**src/rtl/hazard_track_unit_pkg.sv**
```systemverilog
// Shared types for the hazard tracker: RV32I opcodes, tracker entry layout
// and the decode helper that classifies register usage of an ID instruction.
package hazard_pkg;

    localparam logic [6:0] OPC_LUI    = 7'b0110111;
    localparam logic [6:0] OPC_AUIPC  = 7'b0010111;
    localparam logic [6:0] OPC_JAL    = 7'b1101111;
    localparam logic [6:0] OPC_OP     = 7'b0110011;
    localparam logic [6:0] OPC_STORE  = 7'b0100011;
    localparam logic [6:0] OPC_BRANCH = 7'b1100011;
    localparam logic [6:0] OPC_LOAD   = 7'b0000011;

    typedef struct packed {
        logic       valid;
        logic [4:0] rd;
        logic       is_load;
    } track_entry_t;

    localparam int unsigned ENTRY_W = $bits(track_entry_t);

    typedef struct packed {
        logic uses_rs1;
        logic uses_rs2;
        logic writes_rd;
        logic is_load;
    } decode_t;

    function automatic decode_t decode_instr(input logic [6:0] opcode, input logic [4:0] rd);
        decode_t d;
        d.uses_rs1  = !(opcode == OPC_LUI || opcode == OPC_AUIPC || opcode == OPC_JAL);
        d.uses_rs2  = (opcode == OPC_OP) || (opcode == OPC_STORE) || (opcode == OPC_BRANCH);
        d.writes_rd = !(opcode == OPC_STORE || opcode == OPC_BRANCH) && (rd != 5'd0);
        d.is_load   = (opcode == OPC_LOAD);
        return d;
    endfunction

endpackage

```
**src/rtl/hazard_track_unit_pipe.sv**
```systemverilog
// DEPTH-entry producer shift register: entry 0 is EX, entry DEPTH-1 is WB.
// Advances every cycle; synchronous reset clears every entry.
module hazard_track_pipe
    import hazard_pkg::*;
#(
    parameter int unsigned DEPTH = 3
) (
    input  logic                     clk_i,
    input  logic                     reset_i,
    input  logic [ENTRY_W-1:0]       entry_i,
    output logic [DEPTH*ENTRY_W-1:0] stages_o
);

    track_entry_t stage_q [DEPTH];
    track_entry_t stage_d [DEPTH];

    always_comb begin
        stage_d[0] = entry_i;
        for (int unsigned k = 1; k < DEPTH; k++) begin
            stage_d[k] = stage_q[k-1];
        end
    end

    always_ff @(posedge clk_i) begin
        if (reset_i) begin
            for (int unsigned k = 0; k < DEPTH; k++) begin
                stage_q[k] <= '0;
            end
        end else begin
            for (int unsigned k = 0; k < DEPTH; k++) begin
                stage_q[k] <= stage_d[k];
            end
        end
    end

    always_comb begin
        stages_o = '0;
        for (int unsigned k = 0; k < DEPTH; k++) begin
            stages_o[k*ENTRY_W +: ENTRY_W] = stage_q[k];
        end
    end

endmodule

```
**src/rtl/hazard_track_unit.sv**
```systemverilog
// Decode-stage RAW hazard unit: stall, forwarding selects and stall counter
// from an EX..WB producer scoreboard. Define HAZARD_FWD_EN to enable forwarding.
module hazard_track_unit
    import hazard_pkg::*;
#(
    parameter  int unsigned MEM_STAGES = 1,
    parameter  int unsigned CNT_W      = 16,
    localparam int unsigned DEPTH      = MEM_STAGES + 2,
    localparam int unsigned FW         = $clog2(DEPTH + 1)
) (
    input  logic             clk,
    input  logic             reset,
    input  logic [31:0]      id_ir,
    input  logic             id_valid,
    input  logic             flush,
    output logic             stall,
    output logic [FW-1:0]    fwd_a_sel,
    output logic [FW-1:0]    fwd_b_sel,
    output logic [CNT_W-1:0] stall_cnt,
    output logic             busy
);

    decode_t                  dec;
    logic [4:0]               rs1;
    logic [4:0]               rs2;
    track_entry_t             new_entry;
    track_entry_t             stage [DEPTH];
    logic [DEPTH*ENTRY_W-1:0] stages_flat;
    logic                     a_hit;
    logic                     b_hit;
    logic                     a_blk;
    logic                     b_blk;
    logic                     issue;
    logic [CNT_W-1:0]         stall_cnt_q;
    logic [CNT_W-1:0]         stall_cnt_d;
`ifdef HAZARD_FWD_EN
    logic [FW-1:0]            a_idx;
    logic [FW-1:0]            b_idx;
`else
    logic                     unused_load_bits;
`endif

    assign rs1 = id_ir[19:15];
    assign rs2 = id_ir[24:20];

    always_comb begin
        dec = '0;
        if (id_valid && id_ir != '0) begin
            dec = decode_instr(id_ir[6:0], id_ir[11:7]);
        end
    end

    hazard_track_pipe #(
        .DEPTH(DEPTH)
    ) u_pipe (
        .clk_i   (clk),
        .reset_i (reset),
        .entry_i (new_entry),
        .stages_o(stages_flat)
    );

    always_comb begin
        for (int unsigned k = 0; k < DEPTH; k++) begin
            stage[k] = stages_flat[k*ENTRY_W +: ENTRY_W];
        end
    end

    // Scan EX first so the youngest producer of each source wins.
    always_comb begin
        a_hit = 1'b0;
        b_hit = 1'b0;
        a_blk = 1'b0;
        b_blk = 1'b0;
`ifdef HAZARD_FWD_EN
        a_idx = '0;
        b_idx = '0;
`endif
        for (int unsigned k = 0; k < DEPTH; k++) begin
            if (!a_hit && dec.uses_rs1 && rs1 != 5'd0 && stage[k].valid && stage[k].rd == rs1) begin
                a_hit = 1'b1;
`ifdef HAZARD_FWD_EN
                a_idx = FW'(k + 1);
                a_blk = stage[k].is_load && (k < MEM_STAGES);
`else
                a_blk = 1'b1;
`endif
            end
            if (!b_hit && dec.uses_rs2 && rs2 != 5'd0 && stage[k].valid && stage[k].rd == rs2) begin
                b_hit = 1'b1;
`ifdef HAZARD_FWD_EN
                b_idx = FW'(k + 1);
                b_blk = stage[k].is_load && (k < MEM_STAGES);
`else
                b_blk = 1'b1;
`endif
            end
        end
    end

    assign stall = (a_blk | b_blk) & id_valid & ~flush;
    assign issue = id_valid & ~stall & ~flush;

    always_comb begin
        new_entry = '0;
        if (issue && dec.writes_rd) begin
            new_entry.valid   = 1'b1;
            new_entry.rd      = id_ir[11:7];
            new_entry.is_load = dec.is_load;
        end
    end

`ifdef HAZARD_FWD_EN
    assign fwd_a_sel = a_idx;
    assign fwd_b_sel = b_idx;
`else
    assign fwd_a_sel = '0;
    assign fwd_b_sel = '0;

    // Load tagging only matters when forwarding can pick a stage.
    always_comb begin
        unused_load_bits = 1'b0;
        for (int unsigned k = 0; k < DEPTH; k++) begin
            unused_load_bits = unused_load_bits | stage[k].is_load;
        end
    end
`endif

    always_comb begin
        busy = 1'b0;
        for (int unsigned k = 0; k < DEPTH; k++) begin
            busy = busy | stage[k].valid;
        end
    end

    always_comb begin
        stall_cnt_d = stall_cnt_q;
        if (stall && stall_cnt_q != '1) begin
            stall_cnt_d = stall_cnt_q + CNT_W'(1);
        end
    end

    always_ff @(posedge clk) begin
        if (reset) begin
            stall_cnt_q <= '0;
        end else begin
            stall_cnt_q <= stall_cnt_d;
        end
    end

    assign stall_cnt = stall_cnt_q;

endmodule
```
**config.mk**
```make
export PLATFORM = asap7
export DESIGN_NAME = hazard_track_unit
export DESIGN_NICKNAME = d
export VERILOG_FILES = /design/src/rtl/hazard_track_unit_pkg.sv /design/src/rtl/hazard_track_unit_pipe.sv /design/src/rtl/hazard_track_unit.sv
export SDC_FILE = /design/constraint.sdc
export NUM_CORES = 1
export LEC_CHECK = 0
export BUFFER_PORTS_ARGS = -buffer_cell BUFx3_ASAP7_75t_R
export CAP_MARGIN = 10
export CORE_MARGIN = 1
export CORE_UTILIZATION = 40
export CORNER = BC
export DETAILED_ROUTE_END_ITERATION = 8
export SLEW_MARGIN = 20
export SYNTH_ARGS = -nofsm -noshare
export SYNTH_HDL_FRONTEND = slang
export SYNTH_SLANG_ARGS = --single-unit
```
**constraint.sdc**
```tcl
# times in ps, capacitances in fF
create_clock -name clk -period 270 [get_ports clk]
set_input_delay 40.5 -clock clk [delete_from_list [all_inputs] [get_ports clk]]
set_output_delay 40.5 -clock clk [all_outputs]
set_load 0.5 [all_outputs]
```
==> qor.yml, run 1 <==
cts:
  htree_levels: 2
  clock-sinks: 34
  clk_pin_slew_worst_paths_ps: 23
  worst_skew_pair.late_latency_ps: 38
  ctsRootBufferMaster: "BUFx2_ASAP7_75t_R"
  maximum_clock_insertion_buffer_count: 2
  cts-buffers-inserted: 5
  tritoncts: "done"
cells_and_area:
  diodes: 0
  fillers: 404
  final-instance-count-excl-fill: 356
  area.growth.synth_to_final_pct: 25.3
  final_net_count: 329
  final_util: 0.514
  post_route_cells_drive_above_1_share: 0.422
  final_area_um2: 36.5
route:
  drt-pass1-iter-count: 3
  post_drt_via_cell_ratio: 6.15
  initialDrtViolationCount: 47
  drc_violations: 0
  drt-total-wl_um: 562
  average_wire_per_standard_cell_um: 1.58
  ant_nets: 0
  route.vias.total: 2190
critical_path:
  timing.rr.start: "u_pipe.stage_q[0][9]"
  rr_worst_depth: 9
  critical_path.startpoint_type: "flip-flop"
  arrival_ps: 219
  critical_path.reg2reg.endpoint: "stall_cnt[12]"
  critical_path_required_ps: 230
  worstSetupPathType: "flip-flop to output port"
  critical_path.max_fanout: 6
  rrSetupSlack_ps: 21
  cp-end-kind: "output port"
die:
  chipWidth_um: 10.5
  core_um2: 71.0
  std_cell_rows: 31
  design.portCount: 58
  initial_standard_cell_utilization_of_the_core: 0.411
  dieHeight_um: 10.5
  design.die.area_um2: 111
global_route:
  global_route_wire_length_before_repair_um: 919
  grt_max_degree: 17
  grt_pass1_vias: 2077
  overflow: 0
  globalRouteTotalUtil: 0.0635
sta:
  timing.final.hold_violations: 0
  finalClockSkew_ps: 3.70
  final-max-slew-violation-count: 0
  max_clock_freq_ghz: 3.86
  worst_slew_pin_slew_ps: 81.4
  fin_tns_setup_ps: 0
  setup_viol: 0
  layout_worst_path_cycle_share: 0.960
  slew_headroom: 0.746
  grt_setup_unrepaired: "no"
  layout_min_cycle_time_ps: 259
pwr:
  combinational_fraction_of_design_power: 0.136
  seq_power_share: 0.522
  power_leakage_nw: 24.3
  power.switching_fraction: 0.230
  power-per-cell-area_nw_per_um2: 10200
  fraction_of_power_consumed_by_the_clock_network: 0.342
  vdd.ir_drop.worst_v: 0.00283
  p_sw_mw: 0.0855
  internal-power_mw: 0.285
yosys:
  ys_seq_elements: 34
  dominantRegCellSynth: "DFFHQNx1_ASAP7_75t_R"
  synthesis.area_per_instance_um2: 0.126
  ys_warn_count: 2
  post_synth_instance_area_um2: 29.1
  syn_inst: 231
  post_synthesis_sequential_area_ratio: 0.340
  synth_cell_types: 33
  synth_async_sr_flop_share: 0
placement:
  placed_area_um2: 35.3
  place_congestion: 0.541
  place_inst: 343
  place.detailed.hpwl_um: 469
  io_buf_count: 53
hold_path:
  min_path_cells: 2
  hold_start: "id_ir[8]"
  timing.hold.worst.class: "input pin to flip-flop"
  worst_hold_path_ep: "u_pipe.stage_q[0][2]"
run:
  cap_viol_max_count: 0
outcome:
  run_status: "completed"
## cell usage in the layout (no fill, tap or decap), types with 3 or more instances in the layout
cell / Yosys / routed
AND4x1_ASAP7_75t_R: 8 / 8
DFFHQNx1_ASAP7_75t_R: 34 / 33
AO21x1_ASAP7_75t_R: 13 / 13
BUFx2_ASAP7_75t_R: 9 / 6
OA21x2_ASAP7_75t_R: 7 / 7
AOI21x1_ASAP7_75t_R: 5 / 5
INVx1_ASAP7_75t_R: 29 / 29
AND2x2_ASAP7_75t_R: 8 / 8
XOR2x2_ASAP7_75t_R: 20 / 20
OA211x2_ASAP7_75t_R: 6 / 6
AND3x1_ASAP7_75t_R: 18 / 18
OR3x1_ASAP7_75t_R: 5 / 5
BUFx3_ASAP7_75t_R: 0 / 62
TIELOx1_ASAP7_75t_R: 1 / 4
NOR2x1_ASAP7_75t_R: 24 / 24
OR4x1_ASAP7_75t_R: 8 / 8
NAND2x1_ASAP7_75t_R: 8 / 8
XNOR2x2_ASAP7_75t_R: 3 / 3
OR5x1_ASAP7_75t_R: 5 / 5
## final cells by class
cell class                      instances  area (µm²)  area share
Inverter                               29        1.27      0.0347
Clock buffer                            8       0.787      0.0216
Sequential cell                        34        9.93       0.272
Tie cell                                4       0.175     0.00479
Timing Repair Buffer                   63        5.57       0.153
Multi-Input combinational cell        156        17.0       0.465
Tap cell                               62        1.81      0.0495
## worst max-delay path: stages (launching register included)
cell and delay (ps):
DFFHQNx2_ASAP7_75t_R 52, XOR2x2_ASAP7_75t_R 28, AND4x1_ASAP7_75t_R 20, AO22x1_ASAP7_75t_R 19, OA211x2_ASAP7_75t_R 20, OA211x2_ASAP7_75t_R 26
BUFx3_ASAP7_75t_R 15
## power by group through the flow
stage,Clock (mW),Combinational (mW),Sequential [mW]
6_report,0.127,0.0504,0.193
5_1_grt,0.136,0.0526,0.194
4_1_cts,0.130,0.0502,0.193
3_5_place_dp,0,0.0500,0.201
3_3_place_gp,0,0.0500,0.201
2_1_floorplan,0,0.0285,0.201
## worst max path at each step
stage | from | to | slack (ps)
5_1_grt | u_pipe.stage_q[0][9] | stall | 4
4_1_cts | u_pipe.stage_q[0][9] | stall | 0.3
3_3_place_gp | id_ir[24] | stall_cnt[3] | 19
3_5_place_dp | id_ir[24] | stall_cnt[4] | 17
2_1_floorplan | stall_cnt[6] | stall_cnt[10] | 29
6_report | u_pipe.stage_q[0][9] | stall | 11
## registers in the layout (all words and copies together), names as in the netlist
signal	count
stall_cnt	16
u_pipe.stage_q	18
## cell families after synthesis
| kind of cell | count (synthesis) | synth area share |
|---|---|---|
| flops | 34 | 0.340 |
| simple gates | 94 | 0.306 |
| buf+inv | 40 | 0.0760 |
| xor+xnor | 23 | 0.127 |
| other cells | 1 | 0.00150 |
| compound gates | 39 | 0.150 |
## synth_stat cells (2+ instances only)
library cell	instances	area share
AND2x2_ASAP7_75t_R	8	0.024
AND3x1_ASAP7_75t_R	18	0.054
AND3x2_ASAP7_75t_R	2	0.0070
AND4x1_ASAP7_75t_R	8	0.028
AND5x1_ASAP7_75t_R	2	0.0080
AO21x1_ASAP7_75t_R	13	0.039
AOI21x1_ASAP7_75t_R	5	0.020
BUFx2_ASAP7_75t_R	9	0.023
BUFx6f_ASAP7_75t_R	2	0.010
DFFHQNx1_ASAP7_75t_R	34	0.34
INVx1_ASAP7_75t_R	29	0.044
NAND2x1_ASAP7_75t_R	8	0.024
NOR2x1_ASAP7_75t_R	24	0.072
NOR3x1_ASAP7_75t_R	2	0.011
OA211x2_ASAP7_75t_R	6	0.024
OA21x2_ASAP7_75t_R	7	0.025
OR3x1_ASAP7_75t_R	5	0.015
OR4x1_ASAP7_75t_R	8	0.028
OR4x2_ASAP7_75t_R	2	0.0080
OR5x1_ASAP7_75t_R	5	0.020
XNOR2x2_ASAP7_75t_R	3	0.017
XOR2x2_ASAP7_75t_R	20	0.11
## per-stage QoR
stage          power (mW)  setup slack [ps]  hold slack, ps
2_1_floorplan       0.229              28.8            38.5
3_3_place_gp        0.251              19.5            42.0
3_5_place_dp        0.251              17.2            42.2
4_1_cts             0.374             0.325            12.5
5_1_grt             0.382              3.67            11.2
6_report            0.371              10.7            13.3
## metal layers
metal / global-route usage / routed length [µm] / vias up
M5: 0.0232 / 27 / 0
M1: - / - / 914
M3: 0.106 / 230 / 123
M6: 0 / 0 / 0
M7: 0 / 0 / -
M2: 0.146 / 238 / 1121
M4: 0.0391 / 65 / 32
## timing repair
item | CTS | global route
hold buffers | 0 | 0
gates resized for setup | 0 | 1
setup buffers | 0 | 5
setup endpoints to repair | 0 | 1
Note: power is estimated with default switching activity, not from simulation.
==> run 2, diff against run 1 <==
PLACE_DENSITY = 0.63   (was unset)
==> run 2 against run 1 <==
  * Utilization grew 0.62 points
  * Clock-buffer cell count is the same
  * Register-to-register slack gained 4 ps
  * Non-clock buffer count grew 1
  * Power grew 13%
  * Setup slack gained 6.3 ps
  * Largest cell class unchanged
  * Highest routed layer unchanged
==> qor.yml, run 2 (same netlist as run 1, synthesis figures left out) <==
pwr:
  power-per-cell-area_nw_per_um2: 11300
  fraction_of_power_consumed_by_the_clock_network: 0.417
  power.switching_fraction: 0.213
  p_sw_mw: 0.0891
  seq_power_share: 0.461
  vdd.ir_drop.worst_v: 0.00326
  internal-power_mw: 0.330
  combinational_fraction_of_design_power: 0.122
  power_leakage_nw: 24.9
  fin_total_pwr_mw: 0.419
global_route:
  overflow: 0
  grt_max_degree: 17
  m2_usage: 0.140
  gr-usage-m4: 0.0354
  grt_use_m3: 0.117
  grt_pass1_vias: 2097
  globalRouteTotalUtil: 0.0641
  global_route_wire_length_before_repair_um: 911
  grt_busiest_layer: "M2"
sta:
  layout_worst_path_cycle_share: 0.937
  max_clock_freq_ghz: 3.95
  fin_tns_setup_ps: 0
  finalClockSkew_ps: 3.06
  timing.final.hold_violations: 0
  worst_hold_slack_ps: 12.2
  layout_min_cycle_time_ps: 253
  grt_setup_unrepaired: "no"
  slew_headroom: 0.742
  final-max-slew-violation-count: 0
  worst_slack_ps: 17.0
  setup_viol: 0
  worst_slew_pin_slew_ps: 82.4
placement:
  placed_area_um2: 35.3
  place_worst_setup_slack_ps: 14.7
  place_congestion: 0.533
  place.detailed.hpwl_um: 468
  io_buf_count: 53
cts:
  cts-buffers-inserted: 5
  ctsRootBufferMaster: "BUFx2_ASAP7_75t_R"
  tritoncts: "done"
  clk_pin_slew_worst_paths_ps: 24
  htree_levels: 2
  cts_resized: 0
  maximum_clock_insertion_buffer_count: 2
  clock-sinks: 34
  worst_skew_pair.late_latency_ps: 38
cells_and_area:
  largest_register_ff_count: 18
  final_cell_mix: "63 x BUFx3_ASAP7_75t_R, 34 x DFFHQNx1_ASAP7_75t_R, 29 x INVx1_ASAP7_75t_R"
  area.growth.synth_to_final_pct: 26.8
  final_net_count: 330
  post_route_cells_drive_above_1_share: 0.420
  max_flop_register: "u_pipe.stage_q"
  final_area_um2: 36.9
  diodes: 0
  layout_commonest_cell: "BUFx3_ASAP7_75t_R"
route:
  drt-total-wl_um: 567
  average_wire_per_standard_cell_um: 1.59
  route.vias.total: 2149
  drc_violations: 0
  drt-pass1-iter-count: 4
  ant_nets: 0
  initialDrtViolationCount: 21
  post_drt_via_cell_ratio: 6.02
critical_path:
  critical_path.max_fanout: 4
  timing.critical_path.slowest_stage_cell: "DFFHQNx1_ASAP7_75t_R"
  critical_path.startpoint_type: "flip-flop"
  rrSetupSlack_ps: 25
  arrival_ps: 213
  cp-end-kind: "output port"
  critical_path.max_stage_delay_ps: 54
  critical_path.cell_chain: "XNOR2x2 > NOR2x1 > AO22x1 > OA211x2 > OA211x2 > BUFx3"
  worstPathBufferInverterCount: 1
  critical_path_required_ps: 230
  worstSetupPathType: "flip-flop to output port"
  most_used_cell_along_the_critical_path: "OA211x2_ASAP7_75t_R"
  dominant_delay_contributor_by_cell_family_on_the_critical_path: "compound AO/OA/AOI/OAI gates"
outcome:
  run_status: "completed"
die:
  chipWidth_um: 10.5
  design.portCount: 58
  initial_standard_cell_utilization_of_the_core: 0.411
  std_cell_rows: 31
  core_um2: 71.0
  dieHeight_um: 10.5
  design.die.area_um2: 111
hold_path:
  timing.hold.worst.class: "input pin to flip-flop"
run:
  cap_viol_max_count: 0
-- run 2: changes by cell type in the layout (fill, tap and decap cells not counted), sizes merged --
cell  before  now
BUF       71   72
-- run 2: metal layers --
layer	up-vias	wire length [µm]	share of wire
M1	916	-	-
M5	0	27	0.048
M7	-	0	0
M3	107	245	0.43
M2	1093	236	0.42
M6	0	0	0
M4	33	57	0.10
-- run 2: power groups by stage --
stage | Combinational (mW) | Sequential (mW) | Clock (mW)
2_1_floorplan | 0.0285 | 0.201 | 0
3_3_place_gp | 0.0501 | 0.201 | 0
3_5_place_dp | 0.0502 | 0.201 | 0
4_1_cts | 0.0512 | 0.193 | 0.177
5_1_grt | 0.0532 | 0.194 | 0.182
6_report | 0.0510 | 0.193 | 0.175
-- run 2: final cells by class --
class | instances | area, µm²
well taps | 62 | 1.81
inverters | 29 | 1.27
tie cells | 4 | 0.175
clock buffers | 8 | 1.15
repair buffers | 64 | 5.66
flip-flops and latches | 34 | 9.91
fillers | 390 | 34.0
multi-input cells | 156 | 17.0
-- run 2: repair_timing --
item | 4_1_cts | 5_1_grt
setup buffers | 6 | 0
endpoints found under the setup margin | 1 | 0
hold buffers | 0 | 0
-- run 2: final timing paths --
check,cells past startpoint,startpoint,endpoint
setup / recovery,6,u_pipe.stage_q[0][12],stall
hold / removal,2,id_ir[8],u_pipe.stage_q[0][2]
setup reg to reg,9,u_pipe.stage_q[0][9],stall_cnt[8]
hold reg to reg,1,u_pipe.stage_q[0][6],u_pipe.stage_q[0][13]
-- run 2: stage by stage --
stage,std cells,utilization
6_report,357,0.521
5_1_grt,357,0.521
4_1_cts,357,0.521
3_5_place_dp,343,0.497
3_3_place_gp,343,0.497
2_1_floorplan,234,-
==> run 3, diff against run 2 <==
GPL_TIMING_DRIVEN = 0   (was unset)
clock period = 330 ps   (was 270 ps; I/O delays follow)
==> run 3 against run 2 <==
  * Final cell count shrank 0.28%
  * Sequential share of layout area up 0.13 points
  * First-iteration DRC count is 150% higher
  * Global-route usage up 0.21 points
  * Critical path type unchanged
  * Critical endpoint unchanged
  * Largest cell class unchanged
  * Highest routed layer unchanged
==> qor.yml, run 3 (same netlist as run 1, synthesis figures left out) <==
cts:
  cts_resized: 0
  cts-buffers-inserted: 5
  number_of_setup_buffers_added_after_cts: 0
  maximum_clock_insertion_buffer_count: 2
  tritoncts: "done"
  worst_skew_pair.late_latency_ps: 39
  htree_levels: 2
  clock-sinks: 34
  clk_pin_slew_worst_paths_ps: 27
  cts_hold_repair.buffers: 0
  ctsRootBufferMaster: "BUFx2_ASAP7_75t_R"
sta:
  layout_min_cycle_time_ps: 297
  setup_viol: 0
  timing.final.hold_violations: 0
  max_clock_freq_ghz: 3.37
  layout_worst_path_cycle_share: 0.900
  worst_slack_ps: 32.9
  finalClockSkew_ps: 3.30
  grt_setup_unrepaired: "no"
  worst_hold_slack_ps: 20.2
  worst_slew_pin_slew_ps: 47.7
  slew_headroom: 0.851
  final-max-slew-violation-count: 0
  fin_tns_setup_ps: 0
die:
  initial_standard_cell_utilization_of_the_core: 0.411
  std_cell_rows: 31
  design.die.area_um2: 111
  chipWidth_um: 10.5
  core_um2: 71.0
  design.portCount: 58
  dieHeight_um: 10.5
route:
  average_wire_per_standard_cell_um: 1.65
  route.vias.total: 2202
  drc_violations: 0
  post_drt_via_cell_ratio: 6.19
  ant_nets: 0
  drt-total-wl_um: 588
  drt-pass1-iter-count: 4
  initialDrtViolationCount: 52
critical_path:
  dominant_delay_contributor_by_cell_family_on_the_critical_path: "compound AO/OA/AOI/OAI gates"
  critical_path.cell_chain: "XOR2x2 > AND4x1 > AO22x1 > OA211x2 > OA211x2 > BUFx6f > BUFx6f > BUFx3"
  timing.critical_path.slowest_stage_cell: "DFFHQNx1_ASAP7_75t_R"
  worstSetupPathType: "flip-flop to output port"
  arrival_ps: 248
  cp-end-kind: "output port"
  critical_path.startpoint_type: "flip-flop"
  worstPathBufferInverterCount: 3
  critical_path.max_stage_delay_ps: 53
  critical_path.max_fanout: 10
  critical_path_required_ps: 281
hold_path:
  timing.hold.worst.class: "input pin to flip-flop"
cells_and_area:
  largest_register_ff_count: 18
  diodes: 0
  area.growth.synth_to_final_pct: 26.2
  final_util: 0.518
  layout_commonest_cell: "BUFx3_ASAP7_75t_R"
  final_net_count: 329
  post_route_cells_drive_above_1_share: 0.418
  max_flop_register: "u_pipe.stage_q"
  final_area_um2: 36.8
  final-instance-count-excl-fill: 356
  final_cell_mix: "52 x BUFx3_ASAP7_75t_R, 34 x DFFHQNx1_ASAP7_75t_R, 29 x INVx1_ASAP7_75t_R"
placement:
  placed_area_um2: 35.6
  place_worst_setup_slack_ps: 51.9
  place_inst: 348
  io_buf_count: 52
  place_congestion: 0.529
  place.detailed.hpwl_um: 480
pwr:
  power_leakage_nw: 24.1
  fin_total_pwr_mw: 0.344
  vdd.ir_drop.worst_v: 0.00211
  power-per-cell-area_nw_per_um2: 9370
outcome:
  run_status: "completed"
global_route:
  grt_pass1_vias: 2126
  global_route_wire_length_before_repair_um: 945
  grt_max_degree: 13
  globalRouteTotalUtil: 0.0662
  overflow: 0
run:
  cap_viol_max_count: 0
==> run 3: cell count changes in the layout (fill, tap and decap cells not counted), sizes merged <==
cell  previous run  this run
BUF             72        70
INV             29        30
==> run 3: final cells by class <==
cell class                 instances  area, µm²
buffer                            11      0.948
clock buffer                       7       1.04
clock inverter                     1      0.102
fill                             421       34.2
inverter                          29       1.27
multi-input combinational        156       17.0
sequential                        34       9.91
tap                               62       1.81
tie                                4      0.175
timing repair buffer              52       4.55
==> run 3: per-layer routing <==
metal	global-route usage	wire, µm	vias to the layer above
M6	0	0	0
M3	0.120	255	108
M7	0	0	-
M4	0.0354	62	32
M1	-	-	914
M2	0.148	243	1148
M5	0.0228	26	0
==> run 3: worst paths after layout <==
path                                           start                    end  slack, ps  cells after the start
worst max-delay path            u_pipe.stage_q[0][9]                  stall         33                      8
worst min-delay path                        id_ir[8]   u_pipe.stage_q[0][2]         20                      2
worst max register to register          stall_cnt[6]          stall_cnt[10]         77                      7
worst min register to register  u_pipe.stage_q[0][6]  u_pipe.stage_q[0][13]         41                      1
==> run 3: where the power goes <==
group          internal [mW]  leakage (nW)  switching (mW)
combinational         0.0263          17.5          0.0163
sequential             0.156          5.60         0.00214
clock                 0.0838         0.984          0.0597
total                  0.266          24.1          0.0781
